[config.mk]
export PLATFORM = asap7
export DESIGN_NAME = fetch_unit
export DESIGN_NICKNAME = d
export VERILOG_FILES = /design/src/rtl/fetch_unit.sv
export SDC_FILE = /design/constraint.sdc
export NUM_CORES = 1
export LEC_CHECK = 0
export ABC_CLOCK_PERIOD_IN_PS = 240
export BUFFER_PORTS_ARGS = -buffer_cell BUFx3_ASAP7_75t_R
export CORE_MARGIN = 3
export CORE_UTILIZATION = 35
export CORNER = BC
export DETAILED_ROUTE_END_ITERATION = 6
export SETUP_SLACK_MARGIN = 2.0
export SLEW_MARGIN = 20
export SYNTH_ARGS = -nofsm -noshare
export SYNTH_HDL_FRONTEND = slang
export SYNTH_SLANG_ARGS = --single-unit
[constraint.sdc]
# times in ps, capacitances in fF
create_clock -name clk -period 240 [get_ports clk]
set_input_delay 36 -clock clk [delete_from_list [all_inputs] [get_ports clk]]
set_output_delay 36 -clock clk [all_outputs]
set_load 2 [all_outputs]
[src/rtl/fetch_unit.sv]
// RV32I instruction fetch: PC register, combinational ROM address, 2-entry {pc, instr} buffer to decode.
// Optional FETCH_MISALIGN_CHECK_EN: a misaligned redirect sets a sticky misalign_err and halts fetch until reset.
module fetch_unit #(
    parameter logic [31:0] RESET_PC  = 32'h0000_0000,
    parameter int unsigned BUF_DEPTH = 2
) (
    input  logic        clk,
    input  logic        reset,
    output logic [31:0] instr_addr,
    input  logic [31:0] instr_data,
    input  logic        redirect_valid,
    input  logic [31:0] redirect_pc,
    output logic        out_valid,
    input  logic        out_ready,
    output logic [31:0] out_instr,
    output logic [31:0] out_pc,
    output logic [31:0] out_pc_plus4,
    output logic        misalign_err
);

    typedef enum logic {
        ST_RUN  = 1'b0,
        ST_HALT = 1'b1
    } state_e;

    localparam logic [1:0] COUNT_FULL = 2'(BUF_DEPTH);

    state_e      state_q, state_d;
    logic        fetch_en;

    logic [31:0] fetch_pc_q, fetch_pc_d;
    logic        rd_ptr_q, rd_ptr_d;
    logic        wr_ptr_q, wr_ptr_d;
    logic [1:0]  count_q, count_d;
    logic        misalign_q, misalign_d;

    logic [31:0] buf_pc_q    [BUF_DEPTH];
    logic [31:0] buf_instr_q [BUF_DEPTH];

    logic        push;
    logic        pop;
    logic        redirect_misaligned;
    logic [31:0] redirect_target;

    assign redirect_target = {redirect_pc[31:2], 2'b00};

`ifdef FETCH_MISALIGN_CHECK_EN
    assign redirect_misaligned = redirect_valid && (redirect_pc[1:0] != 2'b00);
`else
    logic unused_redirect_low;
    assign unused_redirect_low = ^redirect_pc[1:0];
    assign redirect_misaligned = 1'b0;
`endif

    // FSM: state register
    always_ff @(posedge clk) begin
        if (reset) begin
            state_q <= ST_RUN;
        end else begin
            state_q <= state_d;
        end
    end

    // FSM: next state
    always_comb begin
        // NOTE: default first so every path assigns state_d and no latch is inferred.
        state_d = state_q;
        if (state_q == ST_RUN && redirect_misaligned) begin
            state_d = ST_HALT;
        end
    end

    // FSM: outputs
    always_comb begin
        fetch_en = (state_q == ST_RUN);
    end

    // A redirect masks the head combinationally so wrong-path words never reach decode.
    assign out_valid = (count_q != 2'd0) && !redirect_valid;
    assign pop       = out_valid && out_ready;
    assign push      = fetch_en && !redirect_valid && ((count_q != COUNT_FULL) || pop);

    always_comb begin
        fetch_pc_d = fetch_pc_q;
        rd_ptr_d   = rd_ptr_q;
        wr_ptr_d   = wr_ptr_q;
        count_d    = count_q;
        misalign_d = misalign_q || redirect_misaligned;

        if (redirect_valid) begin
            fetch_pc_d = redirect_target;
            rd_ptr_d   = 1'b0;
            wr_ptr_d   = 1'b0;
            count_d    = 2'd0;
        end else begin
            if (push) begin
                fetch_pc_d = fetch_pc_q + 32'd4;
                wr_ptr_d   = wr_ptr_q + 1'b1;
            end
            if (pop) begin
                rd_ptr_d = rd_ptr_q + 1'b1;
            end
            case ({push, pop})
                2'b10:   count_d = count_q + 2'd1;
                2'b01:   count_d = count_q - 2'd1;
                default: count_d = count_q;
            endcase
        end
    end

    always_ff @(posedge clk) begin
        // NOTE: sequential state uses non-blocking assignments so all registers update from pre-edge values.
        if (reset) begin
            fetch_pc_q <= RESET_PC;
            rd_ptr_q   <= 1'b0;
            wr_ptr_q   <= 1'b0;
            count_q    <= 2'd0;
            misalign_q <= 1'b0;
        end else begin
            fetch_pc_q <= fetch_pc_d;
            rd_ptr_q   <= rd_ptr_d;
            wr_ptr_q   <= wr_ptr_d;
            count_q    <= count_d;
            misalign_q <= misalign_d;
        end
    end

    // NOTE: buffer storage is not reset; count_q gates every read, so stale contents are never observed.
    always_ff @(posedge clk) begin
        if (push) begin
            buf_pc_q[wr_ptr_q]    <= fetch_pc_q;
            buf_instr_q[wr_ptr_q] <= instr_data;
        end
    end

    assign instr_addr   = fetch_pc_q;
    assign out_pc       = buf_pc_q[rd_ptr_q];
    assign out_instr    = buf_instr_q[rd_ptr_q];
    assign out_pc_plus4 = out_pc + 32'd4;
    assign misalign_err = misalign_q;

endmodule

==> flow_summary.yaml, run 1 <==
global_routing:
  grt_max_degree: 42
  grt_pass1_wl_um: 4890
  grt_pass1_vias: 8666
  grt_util_all_layers: 0.0655
  overflow: 0
logic_synthesis:
  synth_most_common_cell: "DFFHQNx1"
  syn_inst: 969
  synth_common_cells: "DFFHQNx1, OA21x2, NAND2x1"
  async_flop_share: 0
  yosysWarningCount: 1
  avgSynthCellArea_um2: 0.122
  ys_ff_latch: 159
  synth_area_leaders: "DFFHQNx1, OA21x2, NAND2x1"
  synth_top_area_frac: 0.393
  synthFlopType: "DFFHQNx1"
  synth_area_um2: 118
  synth-seq-area-share: 0.393
  yosys.area.top_type: "DFFHQNx1"
  synth.distinct_cells: 30
cts:
  cts_root_buf: "BUFx4"
  numCtsBuffers: 17
  clock_latency_ps: 64
  tritoncts: "done"
  cts_buffer_depth: 2
  cts_htree_levels: 4
  clock-sinks: 159
  cts.clk_slew.worst_paths_ps: 13
power_and_ir_drop:
  ir_worst_vdd_v: 0.00789
  power_density_nw_per_um2: 21400
  cellLeakagePower_nw: 110
  total_power_mw: 3.44
route:
  antenna_left: 0
  wl_per_cell_um: 2.22
  drc_errors: 0
  drtPass1Iterations: 3
  wl_m4_um: 342
  dr_wl_m3_um: 1410
  vias: 9468
  wirelength_um: 3270
  m2Wirelength_um: 1320
  post_drt_via_cell_ratio: 6.42
  drtIter0Drc: 209
sta:
  relSlewSlack: 0.662
  hold_slack_ps: 2.67
  fmax_ghz: 2.98
  drv_slew: 0
  finalHoldViolCount: 0
  period_needed_ps: 335
  setup_viol: 91
  period_share: 1.40
  tightest_slew_ps: 108
  fin_ws_ps: -95.3
  finClkSkew_ps: 4.92
  rsz0062_at_grt: "yes"
worst_setup_path:
  path_cells: "BUFx6f > OR4x1 > OA21x2 > OR5x1 > OR3x2 > BUFx3 > NOR2x1 > XNOR2x2 > BUFx6f"
  cp_num_buf_inv: 3
  end_kind: "output pin"
  reg2reg_to: "instr_addr[29]$_SDFFE_PP0P_"
  cpLargestDelayFamily: "simple AND/OR/NAND/NOR gates"
  reg2reg_slack_ps: 15
  cp_max_fo: 8
  worstSetupPathType: "flip-flop to output pin"
  slowest_delay_ps: 49
  arrival_ps: 299
  reg2reg_from: "instr_addr[4]$_SDFFE_PP0P_"
  start_kind: "flip-flop"
  reg2reg_depth: 6
  crit_slowest_cell: "DFFHQNx2"
  crit_path_frequent_cell: "BUFx6f"
  crit_required_ps: 204
cells_and_area:
  area_growth_syn_to_layout_pct: 36.7
  fin_cells: 1474
  fin_util: 0.487
  multi_input_area_um2: 64.0
  drive_gt1_frac: 0.543
  nFillCells: 1689
  antenna_cells: 0
  register_area_um2: 46.4
  nets: 1395
outcome:
  status: "complete, but fails checks"
  violations: "negative setup slack"
floorplanning:
  die_area_um2: 593
  num_rows: 67
  initial_utilization: 0.356
  core_area_um2: 331
  die_width_um: 24.4
  io_pins: 198
  die_y_um: 24.4
place:
  port_buffers: 188
  gp_congestion: 0.560
  dp_slack_ps: -38.3
  placedCellCount: 1324
  dpl.hpwl_um: 2540
job:
  maxCapViolCount: 0
worst_hold_path:
  min_path_type: "primary input to flip-flop"
  min_from: "redirect_pc[22]"
  hold_path_depth: 4
  hold_end: "instr_addr[22]$_SDFFE_PP0P_"
power breakdown:
part / internal [mW] / switching (mW) / leakage, nW
logic: 0.634 / 0.422 / 79.3
registers: 1.22 / 0.101 / 24.8
clock network: 0.628 / 0.443 / 5.67
worst reg2reg max path, stage delays in order, from the launching register on:
cell,delay [ps]
DFFHQNx1,41
OR5x1,46
OR5x1,43
OR4x2,36
OR3x1,26
NAND2x1,8
AO32x1,18
worst max path at each step:
stage,start,endpoint,slack (ps),depth (start not counted)
2_1_floorplan,flip-flop,out_pc_plus4[31],-17,8
3_3_place_gp,flip-flop,out_pc_plus4[31],-37,8
3_5_place_dp,flip-flop,out_pc_plus4[31],-38,8
4_1_cts,flip-flop,out_pc_plus4[31],-100,8
5_1_grt,flip-flop,out_pc_plus4[31],-105,8
6_report,flip-flop,out_pc_plus4[28],-95,9
routing by layer:
layer	vias to the layer above	track usage	share of wire
M7	-	0	0
M6	0	0	0
M5	0	0.0242	0.058
M4	133	0.0299	0.10
M3	458	0.121	0.43
M2	5012	0.147	0.40
M1	3865	-	-
stage by stage:
| step | setup TNS, ps | instance area, um2 |
|---|---|---|
| after floorplan | -184 | 118 |
| after global placement | -509 | 142 |
| after detailed placement | -556 | 142 |
| after CTS | -3352 | 159 |
| after global routing | -4241 | 161 |
| final | -3476 | 161 |
layout make-up:
cell class,count,share of cell area
clock inverters,9,0.00986
clock buffers,23,0.0314
tie cells,7,0.00190
multi-input cells,645,0.397
well taps,134,0.0242
inverters,99,0.0275
repair buffers,398,0.220
flip-flops and latches,159,0.288
layout by cell type, fill, tap and decap left out, types with 6 or more instances in the layout:
master    Yosys  routed
BUFx3         2     257
DFFHQNx1    159     157
OA21x2      128     128
BUFx2        62     104
NAND2x1     116      97
AO21x1      100      96
INVx1        99      93
AND2x2       67      60
NOR2x1       56      55
OR3x1        41      38
BUFx6f        0      33
OR2x2        29      29
XNOR2x2      26      26
NAND2x2       0      19
OR4x1        19      19
BUFx10        0      17
AND3x1       13      13
AO32x1       10      10
AND2x4        0       7
OAI21x1       7       7
TIELOx1       1       7
OR5x1         6       6
AOI21x1       6       6
state kept, by name, indices dropped and copies added, names as in the netlist, named ones only:
register	count
buf_instr_q	64
buf_pc_q	60
count_q	2
instr_addr	30
rd_ptr_q	1
wr_ptr_q	1
timing repair:
action | in CTS | in global routing
gates cloned | 1 | 0
pin swaps | 9 | 5
endpoints found under the setup margin | 92 | 92
hold endpoints to repair | 97 | 0
setup buffers | 9 | 10
hold buffers | 104 | 0
resized for setup | 48 | 43
cells by family (layout without fill, tap and decap cells):
group	Yosys count	count (layout)	synth area share
AND/OR/NAND/NOR	355	355	0.270
AO/OA/AOI/OAI	259	259	0.216
buffers and inverters	164	529	0.0775
flip-flops	159	159	0.393
XOR/XNOR	31	31	0.0425
other	1	7	0.000371
No activity file was read; power rests on OpenSTA's default activity.
==> run 2: changes to the inputs <==
--- a/config.mk
+++ b/config.mk
@@ -8,9 +8,10 @@
 export ABC_CLOCK_PERIOD_IN_PS = 240
 export BUFFER_PORTS_ARGS = -buffer_cell BUFx3_ASAP7_75t_R
 export CORE_MARGIN = 3
-export CORE_UTILIZATION = 35
+export CORE_UTILIZATION = 40
 export CORNER = BC
 export DETAILED_ROUTE_END_ITERATION = 6
+export PLACE_DENSITY = 0.65
 export SETUP_SLACK_MARGIN = 2.0
 export SLEW_MARGIN = 20
 export SYNTH_ARGS = -nofsm -noshare
==> run 2 against run 1 <==
Effect of this change: the flow still finishes with violations (negative setup slack); sequential cell count unchanged; final area is 2.2% lower; die area down 9.5%; critical path type unchanged; clock power shrank 4%; combinational power is 4% lower; utilization rose by 6.4 points; global-route usage rose by 0.34 points; critical path depth shrank 1; clock-buffer cell count shrank 3.
==> flow_summary.yaml, run 2 (synthesis results as in run 1) <==
cells_and_area:
  fin_cells: 1456
  multi_input_area_um2: 62.7
  largest-register: "buf_instr_q"
  final_cell_mix: "BUFx3, DFFHQNx1, OA21x2"
  drive_gt1_frac: 0.521
  largest_reg_flops: 64
  nets: 1387
  antenna_cells: 0
  fin_util: 0.550
  final_common_cell: "BUFx3"
  register_area_um2: 46.4
  nFillCells: 1544
  stdcell_area_um2: 158
  area_growth_syn_to_layout_pct: 33.7
place:
  placedCellCount: 1322
  dpl.hpwl_um: 2490
  port_buffers: 188
  dpl-instance-area_um2: 143
  gp_congestion: 0.560
route:
  drtPass1Iterations: 2
  wl_m4_um: 334
  drc_errors: 0
  antenna_left: 0
  vias: 9325
  post_drt_via_cell_ratio: 6.40
  m2Wirelength_um: 1260
  wl_per_cell_um: 2.14
  dr_wl_m3_um: 1350
  wirelength_um: 3120
  drtIter0Drc: 95
worst_hold_path:
  hold_end: "instr_addr[22]$_SDFFE_PP0P_"
  hold_path_depth: 4
  min_path_type: "primary input to flip-flop"
  min_from: "redirect_pc[22]"
worst_setup_path:
  cp_max_fo: 6
  reg2reg_depth: 6
  worstSetupPathType: "flip-flop to output pin"
  crit_required_ps: 204
  arrival_ps: 303
  reg2reg_from: "instr_addr[4]$_SDFFE_PP0P_"
  end_kind: "output pin"
  reg2reg_to: "instr_addr[29]$_SDFFE_PP0P_"
  start_kind: "flip-flop"
  reg2reg_slack_ps: 15
cts:
  cts_buffer_depth: 2
  numCtsBuffers: 17
  clock-sinks: 159
  cts_htree_levels: 4
  cts.clk_slew.worst_paths_ps: 15
  clock_latency_ps: 63
  cts_root_buf: "BUFx4"
  tritoncts: "done"
global_routing:
  grt_max_degree: 46
  grt_pass1_wl_um: 4710
  overflow: 0
  grt_pass1_vias: 8651
  grt_util_all_layers: 0.0689
sta:
  hold_slack_ps: 1.15
  fmax_ghz: 2.95
  period_share: 1.41
  finClkSkew_ps: 5.09
  tightest_slew_ps: 84.6
  rsz0062_at_grt: "yes"
  drv_slew: 0
  finalHoldViolCount: 0
  period_needed_ps: 339
  tns_ps: -2987
  fin_ws_ps: -99.2
  setup_viol: 87
  relSlewSlack: 0.736
outcome:
  status: "complete, but fails checks"
  violations: "negative setup slack"
floorplanning:
  die_width_um: 23.2
  die_y_um: 23.2
  num_rows: 62
  initial_utilization: 0.411
  io_pins: 198
  core_area_um2: 287
  die_area_um2: 537
power_and_ir_drop:
  cellLeakagePower_nw: 105
  ir_worst_vdd_v: 0.00687
  power_density_nw_per_um2: 21400
job:
  maxCapViolCount: 0
run 2: changes by cell type in the layout (fill, tap and decap cells not counted), sizes merged:
cell | before | now
BUF | 421 | 410
INV | 105 | 107
CKINVDC | 3 | 4
run 2: per-stage QoR:
stage | worst slack (ps) | power [mW]
after floorplan | -16.9 | 1.98
after global placement | -38.2 | 2.33
after detailed placement | -40.2 | 2.33
after CTS | -102 | 3.39
after global routing | -110 | 3.47
final | -99.2 | 3.37
run 2: what timing repair did:
action	in CTS	in global routing
gates resized for setup	15	4
endpoints found under the hold margin	96	0
pin swaps	3	3
hold buffers	100	0
setup buffers	1	1
setup endpoints to repair	87	89
run 2: worst max path at each step:
| stage | from | end | slack, ps | depth (start not counted) |
|---|---|---|---|---|
| 4_1_cts | flip-flop | out_pc_plus4[31] | -102 | 8 |
| 2_1_floorplan | flip-flop | out_pc_plus4[31] | -17 | 8 |
| 3_3_place_gp | flip-flop | out_pc_plus4[27] | -38 | 8 |
| 3_5_place_dp | flip-flop | out_pc_plus4[27] | -40 | 8 |
| 5_1_grt | flip-flop | out_pc_plus4[27] | -110 | 8 |
| 6_report | flip-flop | out_pc_plus4[24] | -99 | 8 |
run 2: area by class of cell:
type,instances,area share
well taps,124,0.0229
clock inverters,12,0.0139
flip-flops and latches,159,0.294
tie cells,7,0.00194
multi-input cells,645,0.398
clock buffers,20,0.0284
inverters,99,0.0275
repair buffers,390,0.213
run 2: critical path, stage by stage, from the launching register on:
cell      delay (ps)
DFFHQNx2          50
BUFx3             21
AND2x2            15
AO21x1            17
OR4x1             36
OR3x2             40
NOR3x1            18
XNOR2x2           27
BUFx3             14
run 2: report_power, final:
group | switching [mW] | internal [mW] | total (mW)
logic | 0.414 | 0.611 | 1.02
clock network | 0.459 | 0.575 | 1.03
registers | 0.0942 | 1.21 | 1.31
run 2: metal layers:
| metal | share of wire | vias to the layer above | GRT usage |
|---|---|---|---|
| M2 | 0.40 | 4896 | 0.157 |
| M7 | 0 | - | 0 |
| M6 | 0 | 0 | 0 |
| M5 | 0.059 | 0 | 0.0258 |
| M4 | 0.11 | 132 | 0.0286 |
| M1 | - | 3849 | - |
| M3 | 0.43 | 448 | 0.126 |
==> run 3: changes to the inputs <==
--- a/config.mk
+++ b/config.mk
@@ -11,7 +11,7 @@
 export CORE_UTILIZATION = 40
 export CORNER = BC
 export DETAILED_ROUTE_END_ITERATION = 6
-export PLACE_DENSITY = 0.65
+export PLACE_DENSITY = 0.7
 export SETUP_SLACK_MARGIN = 2.0
 export SLEW_MARGIN = 20
 export SYNTH_ARGS = -nofsm -noshare
==> run 3 against run 2 <==
Effect of this change: the flow still finishes with violations (negative setup slack); clock-buffer cell count up 1; register-to-register slack better by 2 ps; utilization rose by 0.85 points; clock power increased by 6%.
==> flow_summary.yaml, run 3 (synthesis results as in run 1) <==
place:
  dpl.hpwl_um: 2430
  dpl-instance-area_um2: 142
  gp_congestion: 0.560
  port_buffers: 188
sta:
  finalHoldViolCount: 0
  setup_viol: 89
  fmax_ghz: 2.96
  fin_ws_ps: -97.4
  finClkSkew_ps: 3.94
  period_share: 1.41
  period_needed_ps: 337
  relSlewSlack: 0.571
  rsz0062_at_grt: "yes"
  hold_slack_ps: 3.11
  tns_ps: -4235
  tightest_slew_ps: 137
  drv_slew: 0
power_and_ir_drop:
  ir_worst_vdd_v: 0.00693
  p_sw_mw: 0.979
  power_switching_share: 0.284
  combPwrFrac: 0.302
  internal_power_mw: 2.46
  pwr-share-clk: 0.315
  power_density_nw_per_um2: 21500
  power_frac_seq: 0.383
  cellLeakagePower_nw: 108
route:
  drc_errors: 0
  wl_per_cell_um: 2.17
  drtPass1Iterations: 4
  post_drt_via_cell_ratio: 6.51
  vias: 9454
  wirelength_um: 3160
  antenna_left: 0
  drtIter0Drc: 112
global_routing:
  overflow: 0
  grt_max_degree: 52
  grt_pass1_wl_um: 4700
  grt_pass1_vias: 8557
  grt_util_all_layers: 0.0691
worst_setup_path:
  cp_num_buf_inv: 3
  reg2reg_from: "instr_addr[4]$_SDFFE_PP0P_"
  slowest_delay_ps: 47
  crit_required_ps: 204
  reg2reg_slack_ps: 17
  arrival_ps: 301
  cp_max_fo: 7
  start_kind: "flip-flop"
  end_kind: "output pin"
  reg2reg_to: "instr_addr[29]$_SDFFE_PP0P_"
  worstSetupPathType: "flip-flop to output pin"
  reg2reg_depth: 6
  cpLargestDelayFamily: "simple AND/OR/NAND/NOR gates"
  path_cells: "BUFx6f > BUFx6f > OR3x1 > OA21x2 > OR5x1 > OR3x2 > OR3x1 > XNOR2x1 > BUFx3"
  crit_slowest_cell: "DFFHQNx2"
floorplanning:
  io_pins: 198
  die_y_um: 23.2
  num_rows: 62
  core_area_um2: 287
  die_width_um: 23.2
  die_area_um2: 537
  initial_utilization: 0.411
cells_and_area:
  final_cell_mix: "BUFx3, DFFHQNx1, OA21x2"
  area_growth_syn_to_layout_pct: 35.8
  final_common_cell: "BUFx3"
  stdcell_area_um2: 160
  antenna_cells: 0
  drive_gt1_frac: 0.543
  largest-register: "buf_instr_q"
  nets: 1384
  largest_reg_flops: 64
worst_hold_path:
  hold_path_depth: 3
  min_from: "redirect_pc[9]"
  min_path_type: "primary input to flip-flop"
  hold_end: "instr_addr[9]$_SDFFE_PP0P_"
cts:
  clock_latency_ps: 63
  cts_buffer_depth: 2
  cts_htree_levels: 4
  clock-sinks: 159
  tritoncts: "done"
  numCtsBuffers: 17
  cts_root_buf: "BUFx4"
  cts.clk_slew.worst_paths_ps: 14
outcome:
  status: "complete, but fails checks"
  violations: "negative setup slack"
job:
  maxCapViolCount: 0
run 3: cell count changes in the layout (fill, tap and decap cells not counted), sizes merged:
cell	change
INV	-3
CKINVDC	+2
BUF	-2
run 3: worst register-to-register path: stages (launching register included):
cell	delay [ps]
DFFHQNx1	41
OR5x1	45
OR5x1	42
OR4x2	36
OR3x1	26
NAND2x1	8
AO32x1	18
run 3: stage by stage:
stage | total power [mW] | instances | setup WS [ps] | utilization
floorplan | 1.98 | 975 | -16.9 | -
detailed placement | 2.32 | 1309 | -35.7 | 0.495
global placement | 2.31 | 1309 | -34.3 | 0.495
finish | 3.44 | 1453 | -97.4 | 0.559
global route | 3.54 | 1453 | -106 | 0.559
CTS | 3.43 | 1449 | -97.2 | 0.551
run 3: worst max-delay path by stage:
stage,startpoint,to,slack [ps],depth (start not counted)
after floorplan,flip-flop,out_pc_plus4[31],-17,8
after global placement,flip-flop,out_pc_plus4[31],-34,9
after detailed placement,flip-flop,out_pc_plus4[31],-36,9
after CTS,flip-flop,out_pc_plus4[31],-97,9
after global routing,flip-flop,out_pc_plus4[27],-106,9
final,flip-flop,out_pc_plus4[27],-97,9
run 3: power groups by stage:
stage | clock network, mW | logic (mW) | registers [mW]
floorplan | 0 | 0.637 | 1.34
global placement | 0 | 0.973 | 1.34
detailed placement | 0 | 0.976 | 1.34
CTS | 1.09 | 1.03 | 1.31
global route | 1.12 | 1.09 | 1.33
finish | 1.09 | 1.04 | 1.32
run 3: cell type report:
cell class | instances | area [um2]
multi-input cells | 645 | 63.9
tie cells | 7 | 0.306
repair buffers | 387 | 34.0
flip-flops and latches | 159 | 46.4
clock buffers | 21 | 4.91
well taps | 124 | 3.62
fillers | 1432 | 126
inverters | 99 | 4.42
clock inverters | 11 | 2.46
run 3: repair_timing:
item | 4_1_cts | 5_1_grt
setup endpoints to repair | 89 | 92
resized for setup | 30 | 36
setup buffers | 6 | 3
endpoints found under the hold margin | 95 | 1
pin swaps | 8 | 1
gates cloned | 2 | 0
hold buffers | 100 | 1
run 3: routing by layer:
| metal | wire length (um) | GRT usage | vias up |
|---|---|---|---|
| M4 | 373 | 0.0330 | 138 |
| M1 | - | - | 3844 |
| M7 | 0 | 0 | - |
| M5 | 186 | 0.0267 | 2 |
| M6 | 0 | 0 | 0 |
| M2 | 1210 | 0.151 | 4945 |
| M3 | 1380 | 0.128 | 525 |
